### src/rtl/gyro_spi_byte_master_if.sv
// rtl/gyro_spi_byte_master_if.sv - byte request handshake and SPI pins of the gyro byte engine
interface gyro_spi_byte_master_if;
    logic       begin_transmission;
    logic [7:0] send_data;
    logic [7:0] recieved_data;
    logic       end_transmission;
    logic       busy;
    logic       sclk;
    logic       mosi;
    logic       miso;

    // master: the polling FSM issuing bytes and the gyro driving miso
    modport master (
        output begin_transmission,
        output send_data,
        output miso,
        input  recieved_data,
        input  end_transmission,
        input  busy,
        input  sclk,
        input  mosi
    );

    // slave: the byte engine itself
    modport slave (
        input  begin_transmission,
        input  send_data,
        input  miso,
        output recieved_data,
        output end_transmission,
        output busy,
        output sclk,
        output mosi
    );
endinterface

### src/rtl/gyro_spi_byte_master.sv
// rtl/gyro_spi_byte_master.sv - mode 3 SPI byte shifter, MSB first, one byte per request
module gyro_spi_byte_master #(
    parameter int CLK_DIV = 4
) (
    input  logic                  clk,
    input  logic                  rst,
    gyro_spi_byte_master_if.slave bus
);
    typedef enum logic {
        IDLE = 1'b0,
        XFER = 1'b1
    } state_t;

    localparam logic [7:0] DIV_LAST = 8'(CLK_DIV - 1);

    state_t     state_q, state_n;
    logic [7:0] div_cnt_q, div_cnt_n;
    logic [2:0] bit_cnt_q, bit_cnt_n;
    logic [7:0] tx_shift_q, tx_shift_n;
    logic [7:0] rx_shift_q, rx_shift_n;
    logic [7:0] rx_data_q, rx_data_n;
    logic       sclk_q, sclk_n;
    logic       mosi_q, mosi_n;
    logic       end_q, end_n;
    logic       busy_q, busy_n;
    logic       tick;

    assign tick = (div_cnt_q == DIV_LAST);

    always_ff @(posedge clk or posedge rst) begin
        if (rst) begin
            state_q    <= IDLE;
            div_cnt_q  <= 8'd0;
            bit_cnt_q  <= 3'd0;
            tx_shift_q <= 8'd0;
            rx_shift_q <= 8'd0;
            rx_data_q  <= 8'd0;
            sclk_q     <= 1'b1;
            mosi_q     <= 1'b1;
            end_q      <= 1'b0;
            busy_q     <= 1'b0;
        end else begin
            state_q    <= state_n;
            div_cnt_q  <= div_cnt_n;
            bit_cnt_q  <= bit_cnt_n;
            tx_shift_q <= tx_shift_n;
            rx_shift_q <= rx_shift_n;
            rx_data_q  <= rx_data_n;
            sclk_q     <= sclk_n;
            mosi_q     <= mosi_n;
            end_q      <= end_n;
            busy_q     <= busy_n;
        end
    end

    always_comb begin
        state_n    = state_q;
        div_cnt_n  = div_cnt_q;
        bit_cnt_n  = bit_cnt_q;
        tx_shift_n = tx_shift_q;
        rx_shift_n = rx_shift_q;
        rx_data_n  = rx_data_q;
        sclk_n     = sclk_q;
        mosi_n     = mosi_q;
        end_n      = 1'b0;
        busy_n     = busy_q;

        case (state_q)
            IDLE: begin
                sclk_n = 1'b1;
                busy_n = 1'b0;
                if (bus.begin_transmission) begin
                    tx_shift_n = bus.send_data;
                    mosi_n     = bus.send_data[7];
                    div_cnt_n  = 8'd0;
                    bit_cnt_n  = 3'd0;
                    busy_n     = 1'b1;
                    state_n    = XFER;
                end
            end
            XFER: begin
                div_cnt_n = tick ? 8'd0 : div_cnt_q + 8'd1;
                if (tick) begin
                    if (sclk_q) begin
                        // first fall re-presents bit 7 so mosi gets a full half-period of setup
                        sclk_n     = 1'b0;
                        mosi_n     = tx_shift_q[7];
                        tx_shift_n = {tx_shift_q[6:0], 1'b0};
                    end else begin
                        sclk_n     = 1'b1;
                        rx_shift_n = {rx_shift_q[6:0], bus.miso};
                        bit_cnt_n  = bit_cnt_q + 3'd1;
                        if (bit_cnt_q == 3'd7) begin
                            rx_data_n = {rx_shift_q[6:0], bus.miso};
                            end_n     = 1'b1;
                            busy_n    = 1'b0;
                            mosi_n    = 1'b1;
                            state_n   = IDLE;
                        end
                    end
                end
            end
            default: state_n = IDLE;
        endcase
    end

    assign bus.sclk             = sclk_q;
    assign bus.mosi             = mosi_q;
    assign bus.recieved_data    = rx_data_q;
    assign bus.end_transmission = end_q;
    assign bus.busy             = busy_q;
endmodule

### src/flat_wrapper.sv
// flat-port wrapper written by rule: the top's interface ports become plain ports
module gyro_spi_byte_master_flat 
#(
    parameter int CLK_DIV = 4
)
  (clk, rst, bus_begin_transmission, bus_send_data, bus_miso, bus_recieved_data, bus_end_transmission, bus_busy, bus_sclk, bus_mosi);
  gyro_spi_byte_master_if bus_i ();
  input  logic clk;
  input  logic rst;
  input wire logic [$bits(bus_i.begin_transmission)-1:0] bus_begin_transmission;
  input wire logic [$bits(bus_i.send_data)-1:0] bus_send_data;
  input wire logic [$bits(bus_i.miso)-1:0] bus_miso;
  output wire logic [$bits(bus_i.recieved_data)-1:0] bus_recieved_data;
  output wire logic [$bits(bus_i.end_transmission)-1:0] bus_end_transmission;
  output wire logic [$bits(bus_i.busy)-1:0] bus_busy;
  output wire logic [$bits(bus_i.sclk)-1:0] bus_sclk;
  output wire logic [$bits(bus_i.mosi)-1:0] bus_mosi;
  assign bus_i.begin_transmission = bus_begin_transmission;
  assign bus_i.send_data = bus_send_data;
  assign bus_i.miso = bus_miso;
  assign bus_recieved_data = bus_i.recieved_data;
  assign bus_end_transmission = bus_i.end_transmission;
  assign bus_busy = bus_i.busy;
  assign bus_sclk = bus_i.sclk;
  assign bus_mosi = bus_i.mosi;
  gyro_spi_byte_master #(.CLK_DIV(CLK_DIV)) u_core (.clk(clk), .rst(rst), .bus(bus_i));
endmodule
### config.mk
export PLATFORM = asap7
export DESIGN_NAME = gyro_spi_byte_master_flat
export DESIGN_NICKNAME = d
export VERILOG_FILES = /design/src/rtl/gyro_spi_byte_master_if.sv /design/src/rtl/gyro_spi_byte_master.sv /design/src/flat_wrapper.sv
export SDC_FILE = /design/constraint.sdc
export NUM_CORES = 1
export LEC_CHECK = 0
export BUFFER_PORTS_ARGS = -buffer_cell BUFx2_ASAP7_75t_R
export CAP_MARGIN = 10
export CORE_MARGIN = 1
export CORE_UTILIZATION = 63
export CORNER = BC
export DETAILED_ROUTE_END_ITERATION = 7
export PLACE_DENSITY = 0.9
export SYNTH_ARGS = -nofsm -noshare
export SYNTH_HDL_FRONTEND = slang
export SYNTH_SLANG_ARGS = --single-unit
### constraint.sdc
# times in ps, capacitances in fF
create_clock -name clk -period 315 [get_ports clk]
set_input_delay 15.75 -clock clk [delete_from_list [all_inputs] [get_ports clk]]
set_output_delay 15.75 -clock clk [all_outputs]
set_load 0.5 [all_outputs]
Word level (Yosys, flattened, before mapping)
Index checks and enable logic that the tools add are counted.
- logic and storage cells: 60
- bits in writable memories: 0
- bits in read-only memories: 0
- bits in latches: 0
- memories kept: 0
- register bits: 39
- muxes and demuxes: 32
- shift-type cells: 0
- bitwise operators: 2
- add/subtract/negate cells: 2
- divide/modulo/power cells: 0
- eq/ne operators: 8
- reductions and logical operators: 6
- magnitude comparators: 0
- $mul: 0
- operators with widths (cell ; count):
    $mux 8 ; 5
    $pmux 8 s2 ; 2
    $mux 1 ; 17
    $reduce_and 3->1 ; 5
    $ne 2x2->1 const B ; 5
    $mux 3 ; 3
    $add 8x1->8 const B ; 1
    $eq 8x2->1 const B ; 1
    $pmux 1 s2 ; 4
    $pmux 3 s2 ; 1
    $reduce_and 4->1 ; 1
    $add 3x1->3 const B ; 1
    $eq 3x3->1 const B ; 1
    $ne 3x3->1 const B ; 1
    $not 1->1 ; 2

Depth between registers and ports, before layout
- depth after elaboration: 5
- depth in mapped cells: 6
- gate-level depth less buffers: 4

Worst setup path before layout
OpenSTA, ideal clock, no wires.
- kind: register to register
- start: reg u_core.div_cnt_q[6]
- end: reg u_core.rx_data_q[0], in the netlist u_core.bus.recieved_data[0]
- setup slack: 127.9 ps
- buffers on the path: 1
- data arrival time: 172.4 ps
- data required time: 300.3 ps
- period minus slack after synthesis: 187.1 ps
- library setup time: 14.7 ps
- cell stages (with the launch flop): 6
- path through: DFFASRHQNx1 > AND4x1 > AND5x2 > BUFx3 > AO21x1 > OA21x2
- word-level cells in the longest chain between the ends: 2
- RTL lines (what ; line ; source):
    from (decl) ; gyro_spi_byte_master.sv:17 ; logic [7:0] div_cnt_q, div_cnt_n;
    from (signal assigned) ; gyro_spi_byte_master.sv:44 ; div_cnt_q <= div_cnt_n;
    $eq 8x2->1 ; gyro_spi_byte_master.sv:28 ; assign tick = (div_cnt_q == DIV_LAST);
    $reduce_and 4->1 (no line) ; -- ;
    to (signal assigned) ; gyro_spi_byte_master.sv:48 ; rx_data_q <= rx_data_n;
    to (decl) ; gyro_spi_byte_master.sv:21 ; logic [7:0] rx_data_q, rx_data_n;
No other way between the ends.
A chain may end at the register's enable or synchronous reset.

Worst setup path after layout
- start: reg u_core.div_cnt_q[3]
- end: reg u_core.rx_data_q[5], in the netlist u_core.bus.recieved_data[5]
Same word-level chain as after synthesis.

==> flow_summary.html <==
<table>
<tr><th>Metric</th><th>Value</th></tr>
<tr><th colspan="2">Outcome</th></tr>
<tr><td>Run status</td><td>finished clean</td></tr>
<tr><th colspan="2">STA</th></tr>
<tr><td>Worst-Margin Slew</td><td>between 150 and 200 ps</td></tr>
<tr><td>Final setup vio count</td><td>0</td></tr>
<tr><td>Max transition margin</td><td>between 50% and 60%</td></tr>
<tr><td>Summed negative setup slack over all endpoints</td><td>0 ps</td></tr>
<tr><td>Clock skew</td><td>5.05 ps</td></tr>
<tr><td>Final hold violations</td><td>0</td></tr>
<tr><td>Number of max-slew violations in the final report</td><td>0</td></tr>
<tr><td>Setup repair after global routing missed its margin</td><td>no</td></tr>
<tr><td>Max Clock Freq</td><td>4.30 GHz</td></tr>
<tr><td>Post-layout min period</td><td>232 ps</td></tr>
<tr><td>Final period utilization</td><td>73.8%</td></tr>
<tr><th colspan="2">Worst setup path</th></tr>
<tr><td>CP peak stage delay</td><td>60 ps</td></tr>
<tr><td>Worst r2r dst</td><td>u_core.bus.recieved_data[5]</td></tr>
<tr><td>WP data arrival</td><td>approximately 260 ps</td></tr>
<tr><td>Startpoint of the most critical register-to-register path</td><td>u_core.div_cnt_q[3]</td></tr>
<tr><td>Kind of launch point of the worst setup path</td><td>register</td></tr>
<tr><td>Worst setup path endpoint</td><td>u_core.bus.recieved_data[5]</td></tr>
<tr><td>Critical path depth in cells</td><td>4</td></tr>
<tr><td>Number of buffers and inverters on the critical path</td><td>0</td></tr>
<tr><td>Worst-case reg-to-reg path depth</td><td>4</td></tr>
<tr><td>Register-to-Register Setup Slack</td><td>between 80 and 90 ps</td></tr>
<tr><td>Crit path capture type</td><td>register</td></tr>
<tr><td>Worst path cell trace</td><td>AND2x2 &gt; AND5x2 &gt; NAND2x1 &gt; OA21x2</td></tr>
<tr><td>Cell type of the slowest stage on the worst timing path</td><td>DFFASRHQNx1_ASAP7_75t_R</td></tr>
<tr><td>Path type of the worst setup path</td><td>reg2reg</td></tr>
<tr><td>CP top delay family</td><td>simple AND/OR/NAND/NOR gates</td></tr>
<tr><td>Worst Path Max Fanout</td><td>27</td></tr>
<tr><td>Data required time at the worst endpoint</td><td>around 340 ps</td></tr>
<tr><td>Start point of the critical path</td><td>u_core.div_cnt_q[3]</td></tr>
<tr><th colspan="2">Placed design</th></tr>
<tr><td>Final RePlAce weighted congestion</td><td>0.517</td></tr>
<tr><td>Post-Place Cells</td><td>305</td></tr>
<tr><td>Post-detailed-placement half-perimeter wirelength</td><td>332 um</td></tr>
<tr><td>Buffers on Ports</td><td>23</td></tr>
<tr><th colspan="2">Cells and area</th></tr>
<tr><td>Share of cells above drive strength 1</td><td>31.0%</td></tr>
<tr><td>Filler Cells Inserted</td><td>231</td></tr>
<tr><td>Area occupied by registers</td><td>14.8 um^2</td></tr>
<tr><td>Nets@finish</td><td>roughly 280</td></tr>
<tr><td>Area growth from synthesis to layout</td><td>18.7%</td></tr>
<tr><td>Area occupied by multi-input gates</td><td>12.4 um^2</td></tr>
<tr><td>Antenna cell count</td><td>0</td></tr>
<tr><td>Non-Filler Instances</td><td>318</td></tr>
<tr><th colspan="2">Routing</th></tr>
<tr><td>Wire length on M4</td><td>approximately 36 um</td></tr>
<tr><td>Detailed-router iteration count before antenna repair</td><td>4</td></tr>
<tr><td>Routed wire length</td><td>about 460 um</td></tr>
<tr><td>Per-cell via count in the routed design</td><td>6.15</td></tr>
<tr><td>DR DRC count</td><td>0</td></tr>
<tr><td>ANT nets after route</td><td>0</td></tr>
<tr><td>Routed wire length per instance</td><td>1.44 um</td></tr>
<tr><td>Total vias in the final route</td><td>1956</td></tr>
<tr><td>Detail Route M3 WL</td><td>237 um</td></tr>
<tr><td>Drt first-iter violations</td><td>32</td></tr>
<tr><td>Detailed-routing wirelength on M2</td><td>around 160 um</td></tr>
<tr><th colspan="2">Pwr</th></tr>
<tr><td>Internal cell power</td><td>0.000459 W</td></tr>
<tr><td>Combinational group share of total power</td><td>between 30 and 40%</td></tr>
<tr><td>VDD IR max</td><td>4.23 mV</td></tr>
<tr><td>Leakage</td><td>17.0 nW</td></tr>
<tr><td>Reg power frac</td><td>46.3%</td></tr>
<tr><td>PD cells</td><td>20600 mW/mm^2</td></tr>
<tr><td>Switching power of the nets</td><td>between 0.0002 and 0.0003 W</td></tr>
<tr><td>Part of the total power dissipated in the clock network</td><td>roughly 16%</td></tr>
<tr><td>Switching fraction of total power</td><td>36.1%</td></tr>
<tr><th colspan="2">Synth</th></tr>
<tr><td>Post-synthesis average cell area</td><td>between 0.1 and 0.15 um^2</td></tr>
<tr><td>Share of the synthesized area in the top cell type</td><td>50.3%</td></tr>
<tr><td>Biggest area contributors in the synthesized netlist</td><td>DFFASRHQNx1_ASAP7_75t_R 50%, OA21x2_ASAP7_75t_R 10%, AO21x1_ASAP7_75t_R 4.8%</td></tr>
<tr><td>Yosys warnings</td><td>1</td></tr>
<tr><td>Async SR Flop Fraction</td><td>100%</td></tr>
<tr><td>Most used flip-flop cell after synthesis</td><td>DFFASRHQNx1_ASAP7_75t_R</td></tr>
<tr><td>Number of distinct library cells after synthesis</td><td>30</td></tr>
<tr><td>Syn Inst Count</td><td>200</td></tr>
<tr><td>Largest area contributor in the synthesized netlist</td><td>DFFASRHQNx1_ASAP7_75t_R</td></tr>
<tr><td>Sequential area share after synthesis</td><td>50.3%</td></tr>
<tr><td>Flop and latch count out of synthesis</td><td>39</td></tr>
<tr><td>Cell area after synthesis</td><td>about 29 um^2</td></tr>
<tr><th colspan="2">Floorplanning</th></tr>
<tr><td>Initial cell density of the core</td><td>64.0%</td></tr>
<tr><td>Area of the die</td><td>78.0 um^2</td></tr>
<tr><td>Rows</td><td>25</td></tr>
<tr><td>Number of placed I/O pins</td><td>24</td></tr>
<tr><td>Core footprint</td><td>about 46 um^2</td></tr>
<tr><td>DIE HEIGHT</td><td>8.83 um</td></tr>
<tr><td>Die X-Extent</td><td>around 8.8 um</td></tr>
<tr><th colspan="2">Global route</th></tr>
<tr><td>First-pass GRT wire length</td><td>778 um</td></tr>
<tr><td>Residual overflow from global routing</td><td>0</td></tr>
<tr><td>All-layer global routing usage</td><td>7.81%</td></tr>
<tr><td>Largest net degree at the start of global routing</td><td>28</td></tr>
<tr><td>Vias in the first global route</td><td>1827</td></tr>
<tr><th colspan="2">Clocking</th></tr>
<tr><td>CTS tree</td><td>done</td></tr>
<tr><td>Number of CTS-inserted buffers</td><td>5</td></tr>
<tr><td>Cell chosen for the clock root</td><td>BUFx2_ASAP7_75t_R</td></tr>
<tr><td># Post-CTS Setup Buffers</td><td>0</td></tr>
<tr><td>Maximum number of buffers from clock root to sink</td><td>2</td></tr>
<tr><td>Later-pin clock latency in the skew report</td><td>approximately 41 ps</td></tr>
<tr><td>Level count of the clock H-tree</td><td>2</td></tr>
<tr><td>Clock transition at path regs</td><td>27 ps</td></tr>
<tr><td>Clock Sink Count</td><td>39</td></tr>
<tr><td>Hold_buf cts</td><td>4</td></tr>
<tr><td>Post-cts resize count</td><td>0</td></tr>
<tr><th colspan="2">Min path</th></tr>
<tr><td>Tightest Hold Check Type</td><td>in2reg</td></tr>
<tr><th colspan="2">Job</th></tr>
<tr><td>Max cap viols</td><td>0</td></tr>
</table>
## stage by stage
stage          power (W)  util, %  hold slack (ps)  area, um^2  setup slack, ps
2_1_floorplan   0.000570        -             20.6        31.1              128
3_3_place_gp    0.000603     73.5             33.8        33.8             97.6
3_5_place_dp    0.000609     73.5             33.5        33.8             92.5
4_1_cts         0.000720     75.8             1.21        34.8             88.2
5_1_grt         0.000743     76.0             5.49        34.9             78.8
6_report        0.000719     76.0             8.00        34.9             82.5
## layout by cell type, fill, tap and decap left out, types with 4 or more instances in the layout
master and n:
DFFASRHQNx1_ASAP7_75t_R 39, TIEHIx1_ASAP7_75t_R 39, BUFx2_ASAP7_75t_R 33, INVx1_ASAP7_75t_R 32, OA21x2_ASAP7_75t_R 30, NAND2x1_ASAP7_75t_R 16
AO21x1_ASAP7_75t_R 16, AOI21x1_ASAP7_75t_R 9, AND3x1_ASAP7_75t_R 8, NOR2x1_ASAP7_75t_R 6, OR3x1_ASAP7_75t_R 5, OAI21x1_ASAP7_75t_R 5
AND2x2_ASAP7_75t_R 4
## routing by layer
layer	share of wire (%)	vias up	global-route usage, %
M4	7.9	22	2.56
M5	4.2	0	3.46
M6	0	0	0
M7	0	-	0
M3	52	93	15.8
M1	-	756	-
M2	36	1085	16.4
## sequential cells by signal, summed over array words and instances (netlist names)
name                         flops
u_core.bus.recieved_data         8
u_core.div_cnt_q                 8
u_core.tx_shift_q                8
u_core.rx_shift_q                7
u_core.bit_cnt_q                 3
u_core.bus.busy                  1
u_core.bus.end_transmission      1
u_core.bus.mosi                  1
u_core.bus.sclk                  1
u_core.state_q                   1
## cell type report
cell class	count	area share (%)
clock buffers	6	1.71
clock inverters	2	0.501
inverters	33	4.18
multi-input cells	119	35.6
flip-flops and latches	39	42.4
well taps	50	4.18
tie cells	39	4.89
repair buffers	30	6.52
## synthesized netlist by cell type, types with 4 or more instances
master and number:
AND2x2_ASAP7_75t_R 4, AND3x1_ASAP7_75t_R 8, AO21x1_ASAP7_75t_R 16, AOI21x1_ASAP7_75t_R 9
BUFx2_ASAP7_75t_R 6, DFFASRHQNx1_ASAP7_75t_R 39, INVx1_ASAP7_75t_R 32, NAND2x1_ASAP7_75t_R 16
NOR2x1_ASAP7_75t_R 6, OA21x2_ASAP7_75t_R 30, OAI21x1_ASAP7_75t_R 5, OR3x1_ASAP7_75t_R 5
## tightest hold or removal path: stages
cell and delay [ps]:
BUFx2_ASAP7_75t_R 11, NAND2x1_ASAP7_75t_R 6, OA21x2_ASAP7_75t_R 12, OA21x2_ASAP7_75t_R 12, AOI21x1_ASAP7_75t_R 5
## power groups by stage
stage / combinational (W) / clock, W / sequential, W
after detailed placement: 0.000271 / 0 / 0.000339
after floorplan: 0.000239 / 0 / 0.000331
after global routing: 0.000286 / 0.000119 / 0.000338
after CTS: 0.000273 / 0.000114 / 0.000333
final: 0.000273 / 0.000113 / 0.000333
after global placement: 0.000267 / 0 / 0.000336
## worst min path at each step
stage                           startpoint  cells past startpoint  slack, ps                          end
after detailed placement          bus_miso                      2         34  u_core.bus.recieved_data[0]
after CTS                 bus_send_data[7]                      3          1              u_core.bus.mosi
after floorplan                   bus_miso                      1         21  u_core.bus.recieved_data[0]
after global routing      bus_send_data[0]                      4          5         u_core.tx_shift_q[0]
final                     bus_send_data[2]                      5          8         u_core.tx_shift_q[2]
after global placement            bus_miso                      2         34  u_core.bus.recieved_data[0]
## logic make-up after synthesis
kind of cell / count (synthesis) / synth area share, %
compound gates: 66 / 23.6
xor+xnor: 2 / 1.09
buf+inv: 41 / 7.24
flops: 39 / 50.3
other cells: 1 / 0.149
simple gates: 51 / 17.7
No activity file was read; power rests on OpenSTA's default activity.
